File: src/rtl/per_hs_pkg.sv
// Shared handshake codes and transmitter state encoding for the
// peripheral/CPU four-phase word link.
package per_hs_pkg;

    localparam logic [1:0] SEND_IDLE = 2'b00;
    localparam logic [1:0] SEND_WORD = 2'b01;
    localparam logic [1:0] SEND_LAST = 2'b10;

    localparam logic [1:0] ACK_IDLE  = 2'b00;
    localparam logic [1:0] ACK_OK    = 2'b01;
    localparam logic [1:0] ACK_RETRY = 2'b10;

    typedef enum logic [1:0] {
        IDLE,
        REQ,
        REL_OK,
        REL_RETRY
    } tx_state_t;

endpackage

File: src/rtl/per_hs_sync.sv
// N-stage 2-bit synchronizer for an asynchronous handshake code.
// Reused unchanged on the CPU-side receiver.
module per_hs_sync #(
    parameter int STAGES = 2
) (
    input  logic       clk,
    input  logic       rst_n,
    input  logic [1:0] d_i,
    output logic [1:0] q_o
);

    logic [STAGES-1:0][1:0] sync_q;

    always_ff @(posedge clk or negedge rst_n) begin
        if (!rst_n) begin
            sync_q <= '0;
        end else begin
            sync_q <= {sync_q[STAGES-2:0], d_i};
        end
    end

    assign q_o = sync_q[STAGES-1];

endmodule

File: src/rtl/per_tx_handshake.sv
// Peripheral-side word transmitter: FIFO + four-phase send/ack FSM.
// Optional watchdog enabled by defining PER_TX_TIMEOUT_EN.
module per_tx_handshake
    import per_hs_pkg::*;
#(
    parameter int DATA_W         = 16,
    parameter int FIFO_DEPTH     = 4,
    parameter int SYNC_STAGES    = 2,
    parameter int TIMEOUT_CYCLES = 255
) (
    input  logic              clkPER,
    input  logic              rstPER,
    input  logic [DATA_W-1:0] inWrData,
    input  logic              inWrLast,
    input  logic              inWrValid,
    output logic              outWrReady,
    output logic [1:0]        outSend,
    output logic [DATA_W-1:0] outData,
    input  logic [1:0]        inAck,
    output logic              outBusy,
    output logic              outErr
);

    localparam int PTR_W = $clog2(FIFO_DEPTH);
    localparam int CNT_W = PTR_W + 1;
    localparam logic [CNT_W-1:0] FULL_CNT = CNT_W'(FIFO_DEPTH);

    logic [DATA_W:0]    mem_q [FIFO_DEPTH];
    logic [PTR_W-1:0]   wr_ptr_q;
    logic [PTR_W-1:0]   rd_ptr_q;
    logic [CNT_W-1:0]   count_q;
    logic               push;
    logic               pop;

    tx_state_t          state_q;
    logic [1:0]         send_q;
    logic [DATA_W-1:0]  data_q;
    logic               last_q;
    logic [1:0]         ack_s;
    logic               ack_idle;

    per_hs_sync #(
        .STAGES(SYNC_STAGES)
    ) u_ack_sync (
        .clk  (clkPER),
        .rst_n(rstPER),
        .d_i  (inAck),
        .q_o  (ack_s)
    );

    // 11 is an illegal ack code and is read as idle
    assign ack_idle   = (ack_s == ACK_IDLE) || (ack_s == 2'b11);
    assign outWrReady = (count_q != FULL_CNT);
    assign push       = inWrValid && outWrReady;
    assign pop        = (state_q == IDLE) && (count_q != '0);

    always_ff @(posedge clkPER) begin
        if (push) begin
            mem_q[wr_ptr_q] <= {inWrLast, inWrData};
        end
    end

    always_ff @(posedge clkPER or negedge rstPER) begin
        if (!rstPER) begin
            wr_ptr_q <= '0;
            rd_ptr_q <= '0;
            count_q  <= '0;
        end else begin
            if (push) begin
                wr_ptr_q <= wr_ptr_q + 1'b1;
            end
            if (pop) begin
                rd_ptr_q <= rd_ptr_q + 1'b1;
            end
            unique case ({push, pop})
                2'b10:   count_q <= count_q + 1'b1;
                2'b01:   count_q <= count_q - 1'b1;
                default: count_q <= count_q;
            endcase
        end
    end

`ifdef PER_TX_TIMEOUT_EN
    localparam int TMO_W = $clog2(TIMEOUT_CYCLES + 1);
    localparam logic [TMO_W-1:0] TMO_LAST = TMO_W'(TIMEOUT_CYCLES - 1);

    logic [TMO_W-1:0] tmo_q;
    logic             err_q;
    logic             st_move;

    // Any state change restarts the watchdog for the new wait
    always_comb begin
        st_move = 1'b0;
        unique case (state_q)
            IDLE:    st_move = pop;
            REQ:     st_move = (ack_s == ACK_OK) || (ack_s == ACK_RETRY);
            default: st_move = ack_idle;
        endcase
    end

    assign outErr = err_q;
`else
    assign outErr = 1'b0;
`endif

    always_ff @(posedge clkPER or negedge rstPER) begin
        if (!rstPER) begin
            state_q <= IDLE;
            send_q  <= SEND_IDLE;
            data_q  <= '0;
            last_q  <= 1'b0;
`ifdef PER_TX_TIMEOUT_EN
            tmo_q   <= '0;
            err_q   <= 1'b0;
`endif
        end else begin
            unique case (state_q)
                IDLE: begin
                    if (pop) begin
                        data_q  <= mem_q[rd_ptr_q][DATA_W-1:0];
                        last_q  <= mem_q[rd_ptr_q][DATA_W];
                        send_q  <= mem_q[rd_ptr_q][DATA_W] ?
                                   SEND_LAST : SEND_WORD;
                        state_q <= REQ;
                    end
                end
                REQ: begin
                    if (ack_s == ACK_OK) begin
                        send_q  <= SEND_IDLE;
                        state_q <= REL_OK;
                    end else if (ack_s == ACK_RETRY) begin
                        send_q  <= SEND_IDLE;
                        state_q <= REL_RETRY;
                    end
                end
                REL_OK: begin
                    if (ack_idle) begin
                        state_q <= IDLE;
                    end
                end
                REL_RETRY: begin
                    if (ack_idle) begin
                        send_q  <= last_q ? SEND_LAST : SEND_WORD;
                        state_q <= REQ;
                    end
                end
                default: state_q <= IDLE;
            endcase
`ifdef PER_TX_TIMEOUT_EN
            if (state_q == IDLE) begin
                tmo_q <= '0;
            end else if (tmo_q == TMO_LAST) begin
                tmo_q   <= '0;
                send_q  <= SEND_IDLE;
                err_q   <= 1'b1;
                state_q <= IDLE;
            end else if (st_move) begin
                tmo_q <= '0;
            end else begin
                tmo_q <= tmo_q + 1'b1;
            end
`endif
        end
    end

    assign outSend = send_q;
    assign outData = data_q;
    assign outBusy = (state_q != IDLE) || (count_q != '0);

endmodule

File: config.mk
export PLATFORM = ihp-sg13g2
export DESIGN_NAME = per_tx_handshake
export DESIGN_NICKNAME = d
export VERILOG_FILES = /design/src/rtl/per_hs_pkg.sv /design/src/rtl/per_hs_sync.sv /design/src/rtl/per_tx_handshake.sv
export SDC_FILE = /design/constraint.sdc
export NUM_CORES = 1
export LEC_CHECK = 0
export ABC_AREA = 1
export BUFFER_PORTS_ARGS = -buffer_cell sg13g2_buf_2
export CAP_MARGIN = 20
export CORE_MARGIN = 20
export CORE_UTILIZATION = 55
export DETAILED_ROUTE_END_ITERATION = 16
export GPL_TIMING_DRIVEN = 0
export PLACE_DENSITY = 0.78
export SYNTH_ARGS = -nofsm -noshare
export SYNTH_HDL_FRONTEND = slang
export SYNTH_SLANG_ARGS = --single-unit
File: constraint.sdc
create_clock -name clkPER -period 1.6 [get_ports clkPER]
set_clock_uncertainty 0.1 [all_clocks]
set_input_delay 0.32 -clock clkPER [delete_from_list [all_inputs] [get_ports clkPER]]
set_output_delay 0.32 -clock clkPER [all_outputs]
set_load 0.02 [all_outputs]
==> reports/metrics.csv, run 1 <==
metric;value;unit
violations_in_the_final_reports;fanout limit;
cp.required;1.71;ns
post_drt_via_cell_ratio;5.81;
slew_at_the_pin_with_the_worst_max_slew_slack;0.270;ns
die_area;0.0262;mm2
drtPass1Iterations;4;
finalHoldViolations;0;
fmax;672;MHz
worstHoldStart;u_ack_sync.sync_q[1];
timing.setup.tns;0;ns
areaGrowthSynthToFinish;19.4;%
syn-mean-instance-area;16.2;um2
overflow;0;
post-place-ws;0.0700;ns
grt_start_max_net_pins;17;
tritoncts;done;
total_via_count_in_the_routed_design;3925;
critical_path.reg2reg.endpoint;outData[0];
postSynth.topFlopCell;sg13g2_dfrbpq_1;
synth_sequential_area_ratio;60.0;%
top_signal_layer_used;Metal5;
crit_slowest_cell;sg13g2_buf_1;
grt_pass1_wl;26.7;mm
number_of_setup_buffers_added_after_cts;0;
most_numerous_cell_in_the_yosys_netlist;sg13g2_o21ai_1;
die_height;162;um
drt_iter0_markers;231;
fillCellCount;708;
rows;31;
postLayoutCoreUtil;68.5;%
worst-endpoint-arrival;1.60;ns
grt_setup_unrepaired;false;
core_region_area;0.0142;mm2
period_share;92.9;%
detail_route.drc_violations;0;
metal4_routed_wirelength;1.10;mm
yosys.area.top_type_share;60.0;%
wl_metal3;7.32;mm
antenna_violations_before_repair;0;
die-width;162;um
synth.largest_area_cell;sg13g2_dfrbpq_1;
final_period_minus_worst_setup_slack;1.49;ns
dp_hpwl;13.1;mm
worst-r2r-cell-count;9;
wire_per_inst;25.5;um
gpl.final_weighted_congestion;0.485;
ys_top_cells_by_count;sg13g2_o21ai_1 (138), sg13g2_nand2_1 (103), sg13g2_dfrbpq_1 (100), sg13g2_inv_1 (64), sg13g2_a21oi_1 (22);
metal2_length;8.73;mm
drv_slew;0;
number_of_warnings_issued_by_yosys;1;
cp_top_family;buffers and inverters;
cp_cell_sequence;inv_1 > buf_2 > buf_1 > buf_2 > buf_2 > o21ai_1 > o21ai_1 > nand2_1 > o21ai_1;
fanout_violations;1;
cp_num_cells;9;
power_leakage;328;nW
cp-endpoint;outData[0];
clock_tree.htree_level_count;4;
fin_ws;0.113;ns
timing.max_slew.rel_slack;89.2;%
r2r_slack;0.11;ns
cts-root-buf;sg13g2_buf_4;
holdCritPathClass;flop to flop;
cap_viol_max_count;0;
yosys-top-cells-area;sg13g2_dfrbpq_1 (60%), sg13g2_o21ai_1 (15%), sg13g2_nand2_1 (9.2%), sg13g2_inv_1 (4.3%), sg13g2_a21oi_1 (2.4%);
ys_ff_latch;100;
tapCellCount;0;
antenna_cells;0;
synth_cells;505;
floorplan.initialDensity;57.4;%
port-buffer-count;41;
setup_crit_start;rd_ptr_q[0];
design.final.nets;687;
r2r_start;rd_ptr_q[0];
type_of_element_capturing_the_critical_path;flop;
run_status;finished, violations left;
crit_fanout;8;
start_kind;flop;
crit_type;flop to flop;
later_pin_clock_latency_in_the_skew_report;0.34;ns
synth.cell_area;0.00817;mm2
drive_above_1_share;12.9;%
cp.buffers_inverters;5;
clk_path_buf_depth;2;
first_global_vias;3919;
totalWireLength;17.2;mm
clk_pin_slew_worst_paths;0.04;ns
ioPinCount;43;
powerDensity;977;mW/mm2
cts-buffers-inserted;17;
holdWs;0.0976;ns
grt_use_total;9.22;%
critical_path.max_stage_delay;0.22;ns
synth_cell_type_count;21;
drtAntennaViolNets;0;
tritoncts_num_sinks;100;
ir_worst_vdd;15.8;mV
setup_violations;0;
[metrics by stage]
step | cell area, um2 | power (mW) | cells
after floorplan | 8650 | 6.98 | 572
after global placement | 9020 | 7.75 | 613
after detailed placement | 9250 | 8.07 | 644
after CTS | 9740 | 9.51 | 675
after global routing | 9750 | 10.0 | 675
final | 9750 | 9.52 | 675
[worst register-to-register path, stage delays in order, from the launching register on]
cell and delay [ns]:
sg13g2_dfrbpq_1 0.19, sg13g2_inv_1 0.09, sg13g2_buf_2 0.14, sg13g2_buf_1 0.22
sg13g2_buf_2 0.16, sg13g2_buf_2 0.16, sg13g2_o21ai_1 0.10, sg13g2_o21ai_1 0.08
sg13g2_nand2_1 0.08, sg13g2_o21ai_1 0.04
[placed cells by master (no fill, tap or decap)]
cell and instances:
sg13g2_o21ai_1 138, sg13g2_dlygate4sd3_1 2, sg13g2_buf_2 58, sg13g2_nor2_2 3, sg13g2_buf_8 16, sg13g2_and2_1 1
sg13g2_xnor2_1 5, sg13g2_buf_1 38, sg13g2_buf_4 5, sg13g2_nand2_2 4, sg13g2_dfrbpq_1 100, sg13g2_tielo 1
sg13g2_nand2b_1 3, sg13g2_tiehi 68, sg13g2_nor3_1 1, sg13g2_a21oi_2 1, sg13g2_a21oi_1 22, sg13g2_nand2_1 103
sg13g2_nand3_1 8, sg13g2_nor2_1 20, sg13g2_nor2b_1 1, sg13g2_xor2_1 1, sg13g2_inv_1 76
[cell families after synthesis]
| group | Yosys count | synth area share [%] |
|---|---|---|
| AND/OR/NAND/NOR | 144 | 13.4 |
| AO/OA/AOI/OAI | 161 | 18.0 |
| XOR/XNOR | 6 | 1.07 |
| flip-flops | 100 | 60.0 |
| other | 2 | 0.178 |
| buffers and inverters | 92 | 7.40 |
[worst min path at each step]
stage                   endpoint  slack, ns  cells after the start
3_5_place_dp   u_ack_sync.q_o[0]       0.09                      0
3_3_place_gp   u_ack_sync.q_o[1]       0.09                      0
6_report       u_ack_sync.q_o[1]        0.1                      0
2_1_floorplan  u_ack_sync.q_o[0]       0.08                      0
5_1_grt              mem_q[2][3]       0.09                      3
4_1_cts              mem_q[1][3]       0.09                      3
[final cells by class]
type	instances	area, um2	area share [%]
Clock inverter	12	65.3	0.670
Inverter	64	348	3.57
Sequential cell	100	4900	50.3
Clock buffer	17	392	4.02
Buffer	28	256	2.62
Timing Repair Buffer	74	637	6.53
Multi-Input combinational cell	311	2650	27.2
Tie cell	69	501	5.14
[flip-flops by register name, indices dropped and copies added (netlist names)]
register,count
u_ack_sync.q_o,2
wr_ptr_q,2
outData,16
count_q,3
state_q,2
u_ack_sync.sync_q,2
last_q,1
outSend,2
rd_ptr_q,2
mem_q,68
[repair_timing]
item                                   4_1_cts  5_1_grt
endpoints found under the hold margin        2        0
setup endpoints to repair                    0        9
gates resized for setup                      0        4
hold buffers                                 2        0
[routing by layer]
| metal | vias up | global-route usage (%) |
|---|---|---|
| Metal1 | 1969 | - |
| Metal2 | 1799 | 23.9 |
| Metal3 | 152 | 13.8 |
| Metal4 | 5 | 0.402 |
| Metal5 | - | 0 |
[power breakdown]
group / switching [mW] / internal (mW)
Sequential: 0.379 / 4.92
Combinational: 1.87 / 0.951
Clock: 0.630 / 0.778
No activity file was read; power rests on OpenSTA's default activity.
==> run 2: changes to the inputs <==
--- a/config.mk
+++ b/config.mk
@@ -9,10 +9,9 @@
 export BUFFER_PORTS_ARGS = -buffer_cell sg13g2_buf_2
 export CAP_MARGIN = 20
 export CORE_MARGIN = 20
-export CORE_UTILIZATION = 55
+export CORE_UTILIZATION = 40
 export DETAILED_ROUTE_END_ITERATION = 16
 export GPL_TIMING_DRIVEN = 0
-export PLACE_DENSITY = 0.78
 export SYNTH_ARGS = -nofsm -noshare
 export SYNTH_HDL_FRONTEND = slang
 export SYNTH_SLANG_ARGS = --single-unit
==> reports/metrics.csv, run 2 (synthesized netlist as in run 1, its figures left out) <==
metric;value;unit;change
run_status;finished, violations left;;
violations_in_the_final_reports;fanout limit;;
gpl.final_weighted_congestion;0.472;;-2.6%
total_via_count_in_the_routed_design;3757;;-4.3%
critical_path.reg2reg.endpoint;mem_q[0][14];;
r2r_slack;0.12;ns;about the same
r2r_start;count_q[0];;
seq_area;0.00490;mm2;unchanged
fin_ws;0.122;ns;+0.00871 ns
powerDensity;1020;mW/mm2;+4.2%
instances_no_fill;675;;unchanged
cp.buffers_inverters;3;;-2
path_common_cell;sg13g2_buf_2;;
areaGrowthSynthToFinish;23.7;%;
setup_crit_start;count_q[0];;
detail_route.drc_violations;0;;unchanged
crit_type;flop to flop;;
slew_at_the_pin_with_the_worst_max_slew_slack;0.244;ns;-0.0265 ns
drtAntennaViolNets;0;;unchanged
design.final.nets;687;;unchanged
rows;37;;+19%
clk_path_buf_depth;2;;unchanged
port-buffer-count;41;;unchanged
layout_common_cells;sg13g2_o21ai_1 (138), sg13g2_nand2_1 (103), sg13g2_dfrbpq_1 (100);;
finalHoldViolations;0;;unchanged
crit_fanout;8;;unchanged
register_with_the_most_flip_flops;mem_q;;
critical_path.max_stage_delay;0.23;ns;about the same
grt_start_max_net_pins;17;;unchanged
cts-root-buf;sg13g2_buf_8;;
hold-path-endpoint;u_ack_sync.q_o[1];;
drv_slew;0;;unchanged
clock_tree.htree_level_count;4;;unchanged
grt_setup_unrepaired;false;;
timing.setup.tns;0;ns;unchanged
worst-endpoint-arrival;1.53;ns;-0.07 ns
holdWs;0.0917;ns;-0.00589 ns
clk_pin_slew_worst_paths;0.03;ns;about the same
tritoncts_num_sinks;100;;unchanged
total_power;10.3;mW;+7.9%
tapCellCount;0;;unchanged
grt_use_total;6.96;%;-2.3 points
die_height;183;um;+13%
timing.hold.worst_path_depth;0;;unchanged
fmax;676;MHz;+0.59%
dp_hpwl;13.0;mm;-0.34%
layout_commonest_cell;sg13g2_o21ai_1;;
drt_iter0_markers;163;;-29%
cap_viol_max_count;0;;unchanged
die_area;0.0334;mm2;+28%
tritoncts;done;;
later_pin_clock_latency_in_the_skew_report;0.29;ns;-0.05 ns
antenna_violations_before_repair;0;;unchanged
start_kind;flop;;
final_period_minus_worst_setup_slack;1.48;ns;-0.00871 ns
cts-buffers-inserted;17;;unchanged
floorplan.initialDensity;41.0;%;-16 points
post-place-ws;0.0945;ns;+0.0245 ns
totalWireLength;16.6;mm;-3.1%
type_of_element_capturing_the_critical_path;flop;;
ioPinCount;43;;unchanged
holdCritPathClass;flop to flop;;
grt_pass1_wl;26.0;mm;-2.5%
fanout_violations;1;;unchanged
cp_top_family;buffers and inverters;;
numPlacedInstances;644;;unchanged
power_leakage;669;nW;+100%
cp_cell_sequence;nor2_2 > a21oi_1 > nand3_1 > buf_2 > buf_2 > buf_1 > nand2_1 > o21ai_1;;
wire_per_inst;24.6;um;-3.1%
worst-r2r-cell-count;8;;-1
drtPass1Iterations;5;;+1
die-width;183;um;+13%
post_drt_via_cell_ratio;5.57;;-4.3%
core_region_area;0.0199;mm2;+40%
worstHoldStart;u_ack_sync.sync_q[1];;
crit_slowest_cell;sg13g2_buf_1;;
cp.required;1.65;ns;-0.06 ns
overflow;0;;unchanged
timing.max_slew.rel_slack;90.3;%;+1.1 points
max_reg_flops;68;;unchanged
drive_above_1_share;12.4;%;-0.44 points
ir_worst_vdd;15.8;mV;+0.35%
setup_violations;0;;unchanged
first_global_vias;3976;;+1.5%
period_share;92.4;%;-0.54 points
antenna_cells;0;;unchanged
fillCellCount;1152;;+63%
multiInputGateArea;0.00265;mm2;unchanged
run 2: changes by cell type in the layout (fill, tap and decap cells not counted):
cell / before / now
sg13g2_buf_16: 0 / 16
sg13g2_buf_8: 16 / 1
sg13g2_buf_2: 58 / 55
sg13g2_buf_4: 5 / 4
sg13g2_buf_1: 38 / 41
run 2: worst max path at each step:
stage / endpoint / slack [ns] / cells past startpoint
2_1_floorplan: mem_q[1][0] / 0.56 / 8
3_3_place_gp: mem_q[1][3] / 0.30 / 7
3_5_place_dp: outData[3] / 0.09 / 9
4_1_cts: outData[3] / 0.08 / 9
5_1_grt: mem_q[0][14] / 0.01 / 8
6_report: mem_q[0][14] / 0.12 / 8
run 2: layout make-up:
type	count	share of cell area (%)
inverter	64	3.45
timing repair buffer	74	6.25
tie	69	4.96
clock buffer	17	7.42
buffer	28	2.53
sequential	100	48.5
clock inverter	12	0.647
multi-input combinational	311	26.2
run 2: power by group:
| part | switching, mW | internal, mW |
|---|---|---|
| clock | 0.737 | 1.52 |
| sequential | 0.367 | 4.92 |
| combinational | 1.79 | 0.945 |
run 2: layer usage:
metal   vias to the layer above  GRT usage, %  wire, um
Metal4                        2         0.283       640
Metal5                        -             0         5
Metal2                     1687          17.2      8540
Metal1                     1976             -         -
Metal3                       92          11.1      7450
run 2: repair_timing:
action / CTS / global route
setup endpoints to repair: 0 / 7
hold buffers: 2 / 0
setup buffers: 0 / 0
hold endpoints to repair: 2 / 0
resized for setup: 0 / 1
run 2: through the flow:
step	cell area, um2	utilization, %
2_1_floorplan	8650	-
3_3_place_gp	9020	45.3
3_5_place_dp	9250	46.4
4_1_cts	10100	50.6
5_1_grt	10100	50.7
6_report	10100	50.7
run 2: worst reg2reg max path, delay by kind of cell (launching register included):
kind / cells / stage delay (ns)
buf+inv: 3 / 0.48
simple gates: 3 / 0.34
compound gates: 2 / 0.21
flops: 1 / 0.20
==> run 3: changes to the inputs <==
--- a/config.mk
+++ b/config.mk
@@ -9,7 +9,7 @@
 export BUFFER_PORTS_ARGS = -buffer_cell sg13g2_buf_2
 export CAP_MARGIN = 20
 export CORE_MARGIN = 20
-export CORE_UTILIZATION = 40
+export CORE_UTILIZATION = 25
 export DETAILED_ROUTE_END_ITERATION = 16
 export GPL_TIMING_DRIVEN = 0
 export SYNTH_ARGS = -nofsm -noshare
==> reports/metrics.csv, run 3 (synthesized netlist as in run 1, its figures left out) <==
metric;value;unit;change
fmax;675;MHz;-0.14%
holdCritPathClass;flop to flop;;
register_with_the_most_flip_flops;mem_q;;
core_region_area;0.0321;mm2;+61%
cp_top_family;buffers and inverters;;
clk_path_buf_depth;2;;unchanged
drtPass1Iterations;4;;-1
setup_violations;0;;unchanged
cts-root-buf;sg13g2_buf_8;;
drv_slew;0;;unchanged
areaGrowthSynthToFinish;23.8;%;about the same
cp.buffers_inverters;4;;+1
grt_start_max_net_pins;17;;unchanged
timing.hold.worst_path_depth;0;;unchanged
worst-r2r-cell-count;8;;unchanged
finalInstanceArea;0.0101;mm2;about the same
drt_iter0_markers;125;;-23%
antenna_violations_before_repair;0;;unchanged
tritoncts;done;;
type_of_element_capturing_the_critical_path;flop;;
detail_route.drc_violations;0;;unchanged
crit_type;flop to flop;;
layout_commonest_cell;sg13g2_o21ai_1;;
grt_use_total;4.77;%;-2.2 points
timing.max_slew.rel_slack;90.0;%;-0.25 points
fanout_violations;1;;unchanged
number_of_setup_buffers_added_after_cts;0;;unchanged
drtAntennaViolNets;0;;unchanged
later_pin_clock_latency_in_the_skew_report;0.30;ns;about the same
crit_slowest_cell;sg13g2_buf_1;;
slew_at_the_pin_with_the_worst_max_slew_slack;0.250;ns;+0.00633 ns
post-place-ws;0.0477;ns;-0.0468 ns
port-buffer-count;41;;unchanged
post_drt_via_cell_ratio;5.40;;-3.0%
design.final.nets;688;;+0.15%
rows;47;;+27%
grt_pass1_wl;25.6;mm;-1.8%
gpl.final_weighted_congestion;0.468;;-0.95%
worstHoldStart;u_ack_sync.sync_q[1];;
wire_per_inst;24.6;um;-0.26%
antenna_cells;0;;unchanged
powerDensity;1010;mW/mm2;-0.32%
die_area;0.0487;mm2;+46%
total_via_count_in_the_routed_design;3651;;-2.8%
dpl_cell_area;0.00926;mm2;about the same
finalHoldViolations;0;;unchanged
power_leakage;1420;nW;+110%
ir_worst_vdd;11.1;mV;-30%
fin_ws;0.120;ns;-0.00210 ns
total_power;10.3;mW;-0.23%
floorplan.initialDensity;25.5;%;-15 points
dp_hpwl;12.9;mm;-1.3%
overflow;0;;unchanged
die-width;221;um;+21%
ioPinCount;43;;unchanged
start_kind;flop;;
clk_pin_slew_worst_paths;0.03;ns;about the same
violations_in_the_final_reports;fanout limit;;
hold-path-endpoint;u_ack_sync.q_o[1];;
max_reg_flops;68;;unchanged
clock_tree.htree_level_count;4;;unchanged
holdWs;0.0945;ns;+0.00271 ns
critical_path.max_stage_delay;0.21;ns;-0.02 ns
cp_cell_sequence;buf_2 > buf_1 > buf_1 > buf_2 > nor2_1 > o21ai_1 > nand2_1 > o21ai_1;;
timing.setup.tns;0;ns;unchanged
final_period_minus_worst_setup_slack;1.48;ns;+0.00210 ns
die_height;221;um;+21%
r2r_slack;0.12;ns;about the same
first_global_vias;3931;;-1.1%
tritoncts_num_sinks;100;;unchanged
drive_above_1_share;12.6;%;+0.13 points
tapCellCount;0;;unchanged
crit_fanout;8;;unchanged
worst-endpoint-arrival;1.55;ns;+0.02 ns
run_status;finished, violations left;;
cap_viol_max_count;0;;unchanged
critical_path.reg2reg.endpoint;outData[13];;
cp.required;1.67;ns;+0.02 ns
layout_common_cells;sg13g2_o21ai_1 (138), sg13g2_nand2_1 (103), sg13g2_dfrbpq_1 (100);;
grt_setup_unrepaired;false;;
totalWireLength;16.6;mm;-0.11%
period_share;92.5;%;+0.13 points
r2r_start;rd_ptr_q[0];;
cts-buffers-inserted;17;;unchanged
-- run 3: cell type report --
type | instances | area [um2]
Fill cell | 2122 | 22000
Sequential cell | 100 | 4900
Multi-Input combinational cell | 311 | 2650
Clock buffer | 17 | 749
Timing Repair Buffer | 75 | 640
Tie cell | 69 | 501
Inverter | 64 | 348
Buffer | 28 | 256
Clock inverter | 12 | 65.3
-- run 3: worst max path at each step --
stage / from / endpoint / slack [ns] / cells past startpoint
2_1_floorplan: count_q[0] / mem_q[1][0] / 0.56 / 8
3_3_place_gp: inWrValid / mem_q[0][7] / 0.31 / 7
3_5_place_dp: rd_ptr_q[0] / outData[11] / 0.05 / 9
4_1_cts: rd_ptr_q[0] / outData[11] / 0.04 / 9
5_1_grt: rd_ptr_q[0] / outData[1] / 0.03 / 9
6_report: rd_ptr_q[0] / outData[13] / 0.12 / 8
-- run 3: power breakdown --
part           switching [mW]  internal [mW]  total, mW
clock network           0.755           1.52       2.28
logic                    1.75          0.947       2.70
registers               0.354           4.92       5.28
-- run 3: metrics by stage --
stage | std cells | utilization [%]
floorplan | 572 | -
global placement | 613 | 28.1
detailed placement | 645 | 28.9
CTS | 676 | 31.5
global route | 676 | 31.5
finish | 676 | 31.5
-- run 3: per-layer routing --
layer / track usage (%) / vias to the layer above / wire length (um)
Metal5: 0 / - / 0
Metal4: 0.0365 / 0 / 343
Metal3: 8.11 / 53 / 7900
Metal2: 11.3 / 1631 / 8380
Metal1: - / 1967 / -
-- run 3: timing repair --
action / in CTS / in global routing
setup endpoints to repair: 0 / 9
hold endpoints to repair: 2 / 0
resized for setup: 0 / 2
hold buffers: 2 / 0
